<file path="src/rtl/cmp_iter.sv">
// Iterative branch/compare unit: scans two operands MSB-first,
// CHUNK bits per cycle, exits early on the first differing chunk.
module cmp_iter #(
  parameter int WIDTH = 32,
  parameter int CHUNK = 8
) (
  input  logic             clk,
  input  logic             rst,
  input  logic             in_valid,
  output logic             in_ready,
  input  logic [WIDTH-1:0] a,
  input  logic [WIDTH-1:0] b,
  input  logic [2:0]       ctrl,
  output logic             out_valid,
  input  logic             out_ready,
  output logic             c,
  output logic             eq,
  output logic             lt
);

  localparam int NCHUNK = WIDTH / CHUNK;
  localparam int CW = (NCHUNK > 1) ? $clog2(NCHUNK) : 1;
  localparam logic [CW-1:0] LAST = CW'(NCHUNK - 1);
  localparam logic [WIDTH-1:0] MSB_M = {1'b1, {(WIDTH-1){1'b0}}};

  typedef enum logic [1:0] {
    S_IDLE,
    S_SCAN,
    S_DONE
  } state_t;

  state_t r_state;
  state_t w_state_n;

  logic [CW-1:0]    r_cnt;
  logic [WIDTH-1:0] r_a;
  logic [WIDTH-1:0] r_b;
  logic [2:0]       r_ctrl;
  logic             r_c;
  logic             r_eq;
  logic             r_lt;

  logic             w_accept;
  logic             w_signed;
  logic [WIDTH-1:0] w_flip;
  logic [CW-1:0]    w_sel;
  logic [CHUNK-1:0] w_ca;
  logic [CHUNK-1:0] w_cb;
  logic             w_diff;
  logic             w_last;
  logic             w_fin;
  logic             w_eq_n;
  logic             w_lt_n;
  logic             w_c_n;

  assign in_ready  = (r_state == S_IDLE);
  assign out_valid = (r_state == S_DONE);
  assign c  = r_c;
  assign eq = r_eq;
  assign lt = r_lt;

  assign w_accept = in_ready && in_valid;
  // Signed compare: flipping both sign bits maps it onto unsigned order
  assign w_signed = (ctrl[2:1] == 2'b10);
  assign w_flip   = w_signed ? MSB_M : '0;

  assign w_sel  = LAST - r_cnt;
  assign w_diff = (w_ca != w_cb);
  assign w_last = (r_cnt == LAST);
  assign w_fin  = (r_state == S_SCAN) && (w_diff || w_last);
  assign w_eq_n = ~w_diff;
  assign w_lt_n = w_diff && (w_ca < w_cb);

  // Select the chunk under scan, counting down from the MSB end
  always_comb begin
    w_ca = '0;
    w_cb = '0;
    for (int i = 0; i < NCHUNK; i++) begin
      if (w_sel == CW'(i)) begin
        w_ca = r_a[i*CHUNK +: CHUNK];
        w_cb = r_b[i*CHUNK +: CHUNK];
      end
    end
  end

  // Map the scan outcome onto the requested branch condition
  always_comb begin
    w_c_n = 1'b0;
    case (r_ctrl)
      3'b000:  w_c_n = w_eq_n;
      3'b001:  w_c_n = ~w_eq_n;
      3'b100:  w_c_n = w_lt_n;
      3'b101:  w_c_n = ~w_lt_n;
      3'b110:  w_c_n = w_lt_n;
      3'b111:  w_c_n = ~w_lt_n;
      default: w_c_n = 1'b0;
    endcase
  end

  // Next-state logic for the IDLE/SCAN/DONE sequence
  always_comb begin
    w_state_n = r_state;
    case (r_state)
      S_IDLE:  if (in_valid) w_state_n = S_SCAN;
      S_SCAN:  if (w_fin) w_state_n = S_DONE;
      S_DONE:  if (out_ready) w_state_n = S_IDLE;
      default: w_state_n = S_IDLE;
    endcase
  end

  // State register
  always_ff @(posedge clk) begin
    if (rst) r_state <= S_IDLE;
    else     r_state <= w_state_n;
  end

  // Operand capture, scan counter and result registers
  always_ff @(posedge clk) begin
    if (rst) begin
      r_cnt  <= '0;
      r_a    <= '0;
      r_b    <= '0;
      r_ctrl <= '0;
      r_c    <= 1'b0;
      r_eq   <= 1'b0;
      r_lt   <= 1'b0;
    end else begin
      if (w_accept) begin
        r_a    <= a ^ w_flip;
        r_b    <= b ^ w_flip;
        r_ctrl <= ctrl;
        r_cnt  <= '0;
      end
      if (r_state == S_SCAN) begin
        if (w_fin) begin
          r_c  <= w_c_n;
          r_eq <= w_eq_n;
          r_lt <= w_lt_n;
        end else begin
          r_cnt <= r_cnt + 1'b1;
        end
      end
    end
  end

endmodule

</file>
<file path="config.mk">
export PLATFORM = asap7
export DESIGN_NAME = cmp_iter
export DESIGN_NICKNAME = d
export VERILOG_FILES = /design/src/rtl/cmp_iter.sv
export SDC_FILE = /design/constraint.sdc
export NUM_CORES = 1
export LEC_CHECK = 0
export BUFFER_PORTS_ARGS = -buffer_cell BUFx4_ASAP7_75t_R
export CAP_MARGIN = 20
export CORE_MARGIN = 2.5
export CORE_UTILIZATION = 61
export CORNER = TC
export CTS_CLUSTER_SIZE = 20
export DETAILED_ROUTE_END_ITERATION = 12
export PLACE_DENSITY = 0.88
export SETUP_SLACK_MARGIN = 5.0
export SLEW_MARGIN = 5
export SYNTH_ARGS = -nofsm -noshare
export SYNTH_HDL_FRONTEND = slang
export SYNTH_SLANG_ARGS = --single-unit
</file>
<file path="constraint.sdc">
# times in ps, capacitances in fF
create_clock -name clk -period 830 [get_ports clk]
set_input_delay 0 -clock clk [delete_from_list [all_inputs] [get_ports clk]]
set_output_delay 0 -clock clk [all_outputs]
set_load 10 [all_outputs]
</file>
<file path="asap7_excerpts/config.mk">
# Excerpt of asap7/config.mk
# A value set with ?= is a default, which the design's own settings replace.
export DONT_USE_CELLS          = *x1p*_ASAP7* *xp*_ASAP7*
export DONT_USE_CELLS          += SDF* ICG*
export IO_PLACER_H             ?= M4
export IO_PLACER_V             ?= M5
export MIN_ROUTING_LAYER       ?= M2
export MIN_CLK_ROUTING_LAYER   ?= M4
export MAX_ROUTING_LAYER       ?= M7
</file>
<file path="asap7_excerpts/tech.lef">
# Excerpt of asap7/lef/asap7_tech_1x_201209.lef
LAYER M2
  TYPE ROUTING ;
  DIRECTION HORIZONTAL ;
  WIDTH 0.018 ;
  PITCH 0.045 0.036 ;
END M2
LAYER M3
  TYPE ROUTING ;
  DIRECTION VERTICAL ;
  PITCH 0.036 ;
  WIDTH 0.018 ;
END M3
LAYER M4
  TYPE ROUTING ;
  DIRECTION HORIZONTAL ;
  PITCH 0.048 ;
  WIDTH 0.024 ;
END M4
LAYER M5
  TYPE ROUTING ;
  DIRECTION VERTICAL ;
  PITCH 0.048 ;
  WIDTH 0.024 ;
END M5
LAYER M6
  TYPE ROUTING ;
  DIRECTION HORIZONTAL ;
  PITCH 0.064 ;
  WIDTH 0.032 ;
END M6
LAYER M7
  TYPE ROUTING ;
  DIRECTION VERTICAL ;
  PITCH 0.064 ;
  WIDTH 0.032 ;
  TYPE ROUTING ;
  DIRECTION VERTICAL ;
END M7
# Excerpt of asap7/lef/asap7sc7p5t_28_R_1x_220121a.lef
SITE asap7sc7p5t
  CLASS CORE ;
  SIZE 0.054 BY 0.270 ;
END asap7sc7p5t
</file>
<file path="asap7_excerpts/setRC.tcl">
# Excerpt of asap7/setRC.tcl
# kohm/um and fF/um, for estimates until the routed wires are extracted.
set_layer_rc -layer M2 -resistance 4.62311E-02 -capacitance 1.84542E-01
set_layer_rc -layer M3 -resistance 3.63251E-02 -capacitance 1.53955E-01
set_layer_rc -layer M4 -resistance 2.03083E-02 -capacitance 1.89434E-01
set_layer_rc -layer M5 -resistance 1.93005E-02 -capacitance 1.71593E-01
set_layer_rc -layer M6 -resistance 1.18619E-02 -capacitance 1.76146E-01
set_layer_rc -layer M7 -resistance 1.25311E-02 -capacitance 1.47030E-01
set_wire_rc -signal -resistance 3.23151E-02 -capacitance 1.73323E-01
set_wire_rc -clock -resistance 5.13971E-02 -capacitance 1.44549E-01
</file>
<file path="asap7_excerpts/cells.lib">
/* Parts of the Liberty data used for synthesis and timing (excerpt, values as in the source). It
   holds, for a selection of cell families, the type with the most total area after synthesis. It
   also covers part of the worst setup path after synthesis. Some of that path's arcs have their
   delay table, with only the index points near the path's slews and loads. Of an arc's conditions,
   only those that set its delay on the path are kept. The other tables are samples, cut to their
   first index points. Units and nominal conditions, the same in each file, are given once. Other
   cells, attributes and tables are omitted. */
/* asap7/lib/NLDM/asap7sc7p5t_AO_RVT_TT_nldm_211120.lib.gz */
library (asap7sc7p5t_AO_RVT_TT_nldm_211120) {
  delay_model : table_lookup;
  capacitive_load_unit (1,ff);
  leakage_power_unit : "1pW";
  time_unit : "1ps";
  voltage_unit : "1V";
  nom_temperature : 25;
  nom_voltage : 0.7;
  operating_conditions (PVT_0P7V_25C) {
    process : 1;
    temperature : 25;
    voltage : 0.7;
  }
  lu_table_template (delay_template_7x7_x1) {
    variable_1 : input_net_transition;
    variable_2 : total_output_net_capacitance;
  }
  cell (AO211x2_ASAP7_75t_R) {
    area : 0.23328;
    leakage_power () {
      value : 187.765;
    }
    pin (Y) {
      direction : output;
      function : "(A1 * A2) + (B) + (C)";
      timing () {
        related_pin : "A2";
        timing_sense : positive_unate;
        timing_type : combinational;
        cell_fall (delay_template_7x7_x1) {
          index_1 ("5, 10, 20, 40");
          index_2 ("1.44, 2.88, 5.76");
          values ( \
            "23.9478, 27.4083, 33.1295", \
            "25.2413, 28.7079, 34.4342", \
            "27.4297, 30.8908, 36.6227", \
            "30.9921, 34.5087, 40.2125" \
          );
        }
      }
    }
    pin (A1) {
      direction : input;
      capacitance : 0.904652;
    }
    pin (A2) {
      direction : input;
      capacitance : 0.85239;
    }
    pin (B) {
      direction : input;
      capacitance : 0.820134;
    }
    pin (C) {
      direction : input;
      capacitance : 0.859869;
    }
  }
}
/* asap7/lib/NLDM/asap7sc7p5t_INVBUF_RVT_TT_nldm_220122.lib.gz */
library (asap7sc7p5t_INVBUF_RVT_TT_nldm_211120) {
  lu_table_template (delay_template_7x7_x1) {
    variable_1 : input_net_transition;
    variable_2 : total_output_net_capacitance;
  }
  cell (BUFx4f_ASAP7_75t_R) {
    area : 0.11664;
    pin (Y) {
      direction : output;
      function : "A";
      timing () {
        related_pin : "A";
        timing_sense : positive_unate;
        timing_type : combinational;
        cell_fall (delay_template_7x7_x1) {
          index_1 ("5, 10, 20");
          index_2 ("5.76, 11.52");
          values ( \
            "20.5875, 25.786", \
            "22.2991, 27.5197", \
            "25.9408, 31.1485" \
          );
        }
      }
    }
    pin (A) {
      direction : input;
      capacitance : 1.00419;
    }
  }
  cell (INVx4_ASAP7_75t_R) {
    area : 0.08748;
    pin (Y) {
      direction : output;
      function : "!A";
      timing () {
        related_pin : "A";
        timing_sense : negative_unate;
        timing_type : combinational;
        cell_fall (delay_template_7x7_x1) {
          index_1 ("10, 20");
          index_2 ("5.76, 11.52");
          values ( \
            "9.92727, 14.6436", \
            "13.0611, 18.2537" \
          );
        }
      }
    }
    pin (A) {
      direction : input;
      capacitance : 2.33645;
    }
  }
}
/* asap7/lib/NLDM/asap7sc7p5t_OA_RVT_TT_nldm_211120.lib.gz */
library (asap7sc7p5t_OA_RVT_TT_nldm_211120) {
  lu_table_template (delay_template_7x7_x1) {
    variable_1 : input_net_transition;
    variable_2 : total_output_net_capacitance;
  }
  cell (OA211x2_ASAP7_75t_R) {
    area : 0.11664;
    leakage_power () {
      value : 158.446;
    }
    pin (Y) {
      direction : output;
      function : "(A1 * B * C) + (A2 * B * C)";
      timing () {
        related_pin : "B";
        timing_sense : positive_unate;
        timing_type : combinational;
        when : "(A1 * A2 * C)";
        cell_fall (delay_template_7x7_x1) {
          index_1 ("10, 20, 40");
          index_2 ("1.44, 2.88, 5.76");
          values ( \
            "36.8354, 40.8781, 47.2683", \
            "40.1358, 44.159, 50.5925", \
            "47.7278, 51.6978, 58.1822" \
          );
        }
      }
    }
    pin (A1) {
      direction : input;
      capacitance : 0.488092;
    }
    pin (A2) {
      direction : input;
      capacitance : 0.516908;
    }
    pin (B) {
      direction : input;
      capacitance : 0.393812;
    }
    pin (C) {
      direction : input;
      capacitance : 0.404454;
    }
  }
}
/* asap7/lib/NLDM/asap7sc7p5t_SEQ_RVT_TT_nldm_220123.lib */
library (asap7sc7p5t_SEQ_RVT_TT_nldm_220123) {
  lu_table_template (delay_template_7x7) {
    variable_1 : input_net_transition;
    variable_2 : total_output_net_capacitance;
  }
  power_lut_template (passive_power_template_7x1) {
    variable_1 : input_transition_time;
  }
  cell (DFFHQNx1_ASAP7_75t_R) {
    area : 0.2916;
    leakage_power () {
      value : 229.737;
    }
    pin (QN) {
      direction : output;
      function : "IQN";
      timing () {
        related_pin : "CLK";
        timing_sense : non_unate;
        timing_type : rising_edge;
        cell_rise (delay_template_7x7) {
          index_1 ("5, 10, 20");
          index_2 ("0.72, 1.44");
          values ( \
            "46.8856, 51.7585", \
            "48.6113, 53.4897", \
            "51.8696, 56.7494" \
          );
        }
      }
    }
    pin (CLK) {
      direction : input;
      capacitance : 0.474736;
      internal_power () {
        when : "(!D * !QN)";
        fall_power (passive_power_template_7x1) {
          index_1 ("5, 10");
          values ( \
            "0.573837, 0.570405" \
          );
        }
      }
    }
    pin (D) {
      direction : input;
      capacitance : 0.558822;
    }
    ff (IQN,IQNN) {
      clocked_on : "CLK";
      next_state : "!D";
    }
  }
}
/* asap7/lib/NLDM/asap7sc7p5t_SIMPLE_RVT_TT_nldm_211120.lib.gz */
library (asap7sc7p5t_SIMPLE_RVT_TT_nldm_211120) {
  lu_table_template (delay_template_7x7_x1) {
    variable_1 : input_net_transition;
    variable_2 : total_output_net_capacitance;
  }
  cell (NAND2x1_ASAP7_75t_R) {
    area : 0.08748;
    leakage_power () {
      value : 91.2355;
    }
    pin (Y) {
      direction : output;
      function : "(!A) + (!B)";
    }
    pin (A) {
      direction : input;
      capacitance : 0.990183;
    }
    pin (B) {
      direction : input;
      capacitance : 0.990331;
    }
  }
  cell (OR4x1_ASAP7_75t_R) {
    area : 0.10206;
    pin (Y) {
      direction : output;
      function : "(A) + (B) + (C) + (D)";
      timing () {
        related_pin : "A";
        timing_sense : positive_unate;
        timing_type : combinational;
        cell_fall (delay_template_7x7_x1) {
          index_1 ("10, 20, 40");
          index_2 ("1.44, 2.88");
          values ( \
            "36.6141, 43.2247", \
            "38.9533, 45.5377", \
            "44.657, 51.1899" \
          );
        }
      }
    }
    pin (A) {
      direction : input;
      capacitance : 0.596175;
    }
    pin (B) {
      direction : input;
      capacitance : 0.551855;
    }
    pin (C) {
      direction : input;
      capacitance : 0.547777;
    }
    pin (D) {
      direction : input;
      capacitance : 0.567232;
    }
  }
}
</file>
# Use of the excerpt's cells after synthesis
# synth_cells_by_type
lib_cell,n,area_um2
DFFHQNx1,74,21.578
OA211x2,92,10.731
NAND2x1,73,6.386
AO211x2,18,4.199
OR4x1,8,0.816
BUFx4f,2,0.233
INVx4,1,0.087
other types (22),133,12.145
total,401,56.177

# Slew, load and delay along the worst setup path after synthesis
# Ideal clock, no wire load.
# synth_launch
kind,register to register
launch_clock_arrival_ps,0.0
# synth_path_arcs
lib_cell,arc,edge_in_out,in_slew_ps,load_cap_fF,cell_delay_ps,out_arrival_ps
DFFHQNx1,CLK to QN,rise to rise,0.0,1.20,48.4,48.4
BUFx6f,A to Y,rise to rise,22.5,8.25,24.6,73.0
INVx4,A to Y,rise to fall,16.6,7.82,13.8,86.8
BUFx4f,A to Y,fall to fall,16.7,8.41,27.1,113.9
AO211x2,A2 to Y,fall to fall,18.7,2.11,28.8,142.7
OA211x2,B to Y,fall to fall,13.5,0.57,35.5,178.3
OR4x1,D to Y,fall to fall,12.6,1.69,43.4,221.6
OR4x1,A to Y,fall to fall,20.9,2.38,43.5,265.1
OR4x1,C to Y,fall to fall,25.4,3.87,54.6,319.7
OAI22x1,A2 to Y,fall to rise,35.2,0.53,16.8,336.4
AND2x2,B to Y,rise to rise,23.5,0.56,22.8,359.2
# synth_capture
arrival_ps,359.2
t_required_ps,812.9
slack_ps,453.7

==> out/results.ini <==
[timing]
fin_ws_ps=312
slew_violations=0
finalCritPeriodShare_pct=62.4
relSlewSlack_pct=31.9
tns_ps=0
period_minus_slack_ps=518
fmax_mhz=1930
finalHoldViolCount=0
tightestPinTransition_ps=218
report.final.setup_viol=0
grt_setup_unrepaired=no
hold_slack_ps=3.36
worst_clock_skew_ps=7.94

[power_and_ir_drop]
powerDensity_nw_per_um2=3790
finalPower_mw=0.304
ir_worst_vdd_mv=1.65
p_leak_nw=71.2

[yosys]
synth_warnings=1
netlist_area_um2=56.2
yosysUniqueCellTypes=29
yosysSeqAreaShare_pct=38.4
syn_inst=401
yosys.area.top_type_share_pct=38.4
synth_nets=472
synthTopCellsByArea=DFFHQNx1 (38%), OA211x2 (19%), NAND2x1 (11%)
yosysTopAreaCell=DFFHQNx1
synth-seq-cells=74
avgSynthCellArea_um2=0.140

[setup_path]
path_common_cell=OR4x1
crit_path_end_kind=register
r2r_slack_ps=312
cp_slowest_cell=DFFHQNx1
worst-path-buf-inv=1
rr_endpoint=r_cnt[1]
r2r_cells=8
cp-start-kind=register
path_cells=INVx2 -> OA211x2 -> OA211x2 -> OR4x1 -> OR4x1 -> OR4x1 -> OAI22x1 -> AND2x2
crit_required_ps=888
path_class=reg -> reg
critPathArrivalTime_ps=576
path_delay_family=simple AND/OR/NAND/NOR gates
crit_fanout=19
rr_startpoint=r_cnt[1]
cpPeakStageDelay_ps=130

[floorplan]
initial_core_util_pct=64.0
core_area_um2=87.7
dieArea_um2=213
die_w_um=14.6
ioPinCount=76
num_rows=34
dieHeight_um=14.6

[cells_and_area]
syn_to_final_growth_pct=42.9
stdcell_count=735
drive_above_1_share_pct=69.4
fill_cells=220
layout.nets=733
diodes=0

[clocking]
clk-insertion-delay-late_ps=68
clock_path_buffers=2
htree_levels=3
cts_root_buf=BUFx2
cts_resized=0
clk_pin_slew_ps=44
cts_buffers=9
cts_tree=built
clock_sinks=74

[route]
via_per_inst=7.29
drt_iter0_markers=260
post_drt_wl_per_cell_um=2.37
dr_total_vias=5357
drc=0
drt.antenna.violating_nets=0
dr.pass1.iters=4
wl_um=1740

[flow_run]
cap_violations=0

[worst_hold_path]
min_path_cells=4
hold_path_class=in -> reg
min_to=r_a[31]
min-delay-start=a[31]

[placement]
io_buffer_count=75
dp_slack_ps=333
dp_hpwl_um=864
place.gp.congestion=0.566
place_inst=515

[global_routing]
grt_overflow=0
grt_max_degree=73
grt_pass1_wl_um=2130
grt_usage_pct=7.67
first_global_vias=4383

[run_status]
outcome=completed

==> registers in the layout (all words and copies together) (netlist names) <==
register / cells
r_state: 2
eq: 1
c: 1
r_cnt: 2
r_ctrl: 3
r_b: 32
r_a: 32
lt: 1
==> what timing repair did <==
action,in CTS,in global routing
endpoints found under the hold margin,70,33
setup buffers,0,0
hold buffers,109,95
==> per-stage QoR <==
step           util (%)  area [µm²]
6_report           91.5        80.3
5_1_grt            91.5        80.3
4_1_cts            83.6        73.4
3_5_place_dp       72.0        63.2
3_3_place_gp       72.0        63.2
2_1_floorplan         -        56.2
==> worst max-delay path by stage <==
stage,endpoint,start,slack [ps],cells past startpoint
2_1_floorplan,r_cnt[1],r_cnt[0],454,10
4_1_cts,r_cnt[1],r_cnt[0],332,8
5_1_grt,r_cnt[1],r_cnt[1],307,8
6_report,r_cnt[1],r_cnt[1],312,8
3_5_place_dp,r_cnt[1],r_cnt[1],333,8
3_3_place_gp,r_cnt[1],r_cnt[0],341,8
==> synth_stat cells (all sizes together) <==
master / number
AND3: 2
OR2: 18
AOI21: 1
AND2: 23
XNOR2: 1
INV: 27
OAI22: 1
NOR2: 7
OA221: 1
OA211: 92
AOI211: 9
OA33: 1
OA21: 4
XOR2: 2
AO21: 3
OR4: 8
DFFHQN: 74
AO211: 18
BUF: 31
NAND2: 73
MAJ: 2
OAI21: 2
AO221: 1
==> logic make-up after synthesis <==
family          share of synthesized area (%)
compound gates                           32.4
xor+xnor                                0.856
fa+ha+maj                               0.467
buf+inv                                  7.27
flops                                    38.4
simple gates                             20.6
==> area by class of cell <==
type	instances	area, µm²	share of cell area, %
multi-input cells	269	30.5	38.0
repair buffers	281	22.7	28.3
clock buffers	12	1.60	2.00
inverters	27	1.25	1.56
well taps	68	1.98	2.47
flip-flops and latches	74	21.6	26.9
clock inverters	4	0.642	0.799
==> metal layers <==
metal  track usage (%)  wire length, µm  vias up
M6                   0                3        0
M2                14.9              548     2801
M3                16.2              894      512
M1                   -                -     1950
M4                3.23              209       91
M5                2.89               85        3
M7                   0                0        -
==> power by group <==
group / internal (mW) / leakage (nW) / switching (mW)
sequential: 0.118 / 16.8 / 0.00871
combinational: 0.0554 / 51.8 / 0.0387
clock: 0.0392 / 2.67 / 0.0437
total: 0.213 / 71.2 / 0.0911
==> cells in the final DEF, fill, tap and decap left out, drive strengths merged, types with 2 or more instances in the layout <==
cell type  Yosys  layout
OA211         92      92
BUF           31     293
AND3           2       2
XOR2           2       2
OA21           4       4
OR2           18      18
AOI211         9       9
NOR2           7       7
OR4            8       8
MAJ            2       2
OAI21          2       2
NAND2         73      73
AO211         18      18
AO21           3       3
INV           27      30
AND2          23      23
DFFHQN        74      74
==> worst min-delay path: stages <==
cell     delay (ps)
BUFx2            13
BUFx4            22
XOR2x2           26
OA211x2          30
Power figures use the tool's default switching activity.
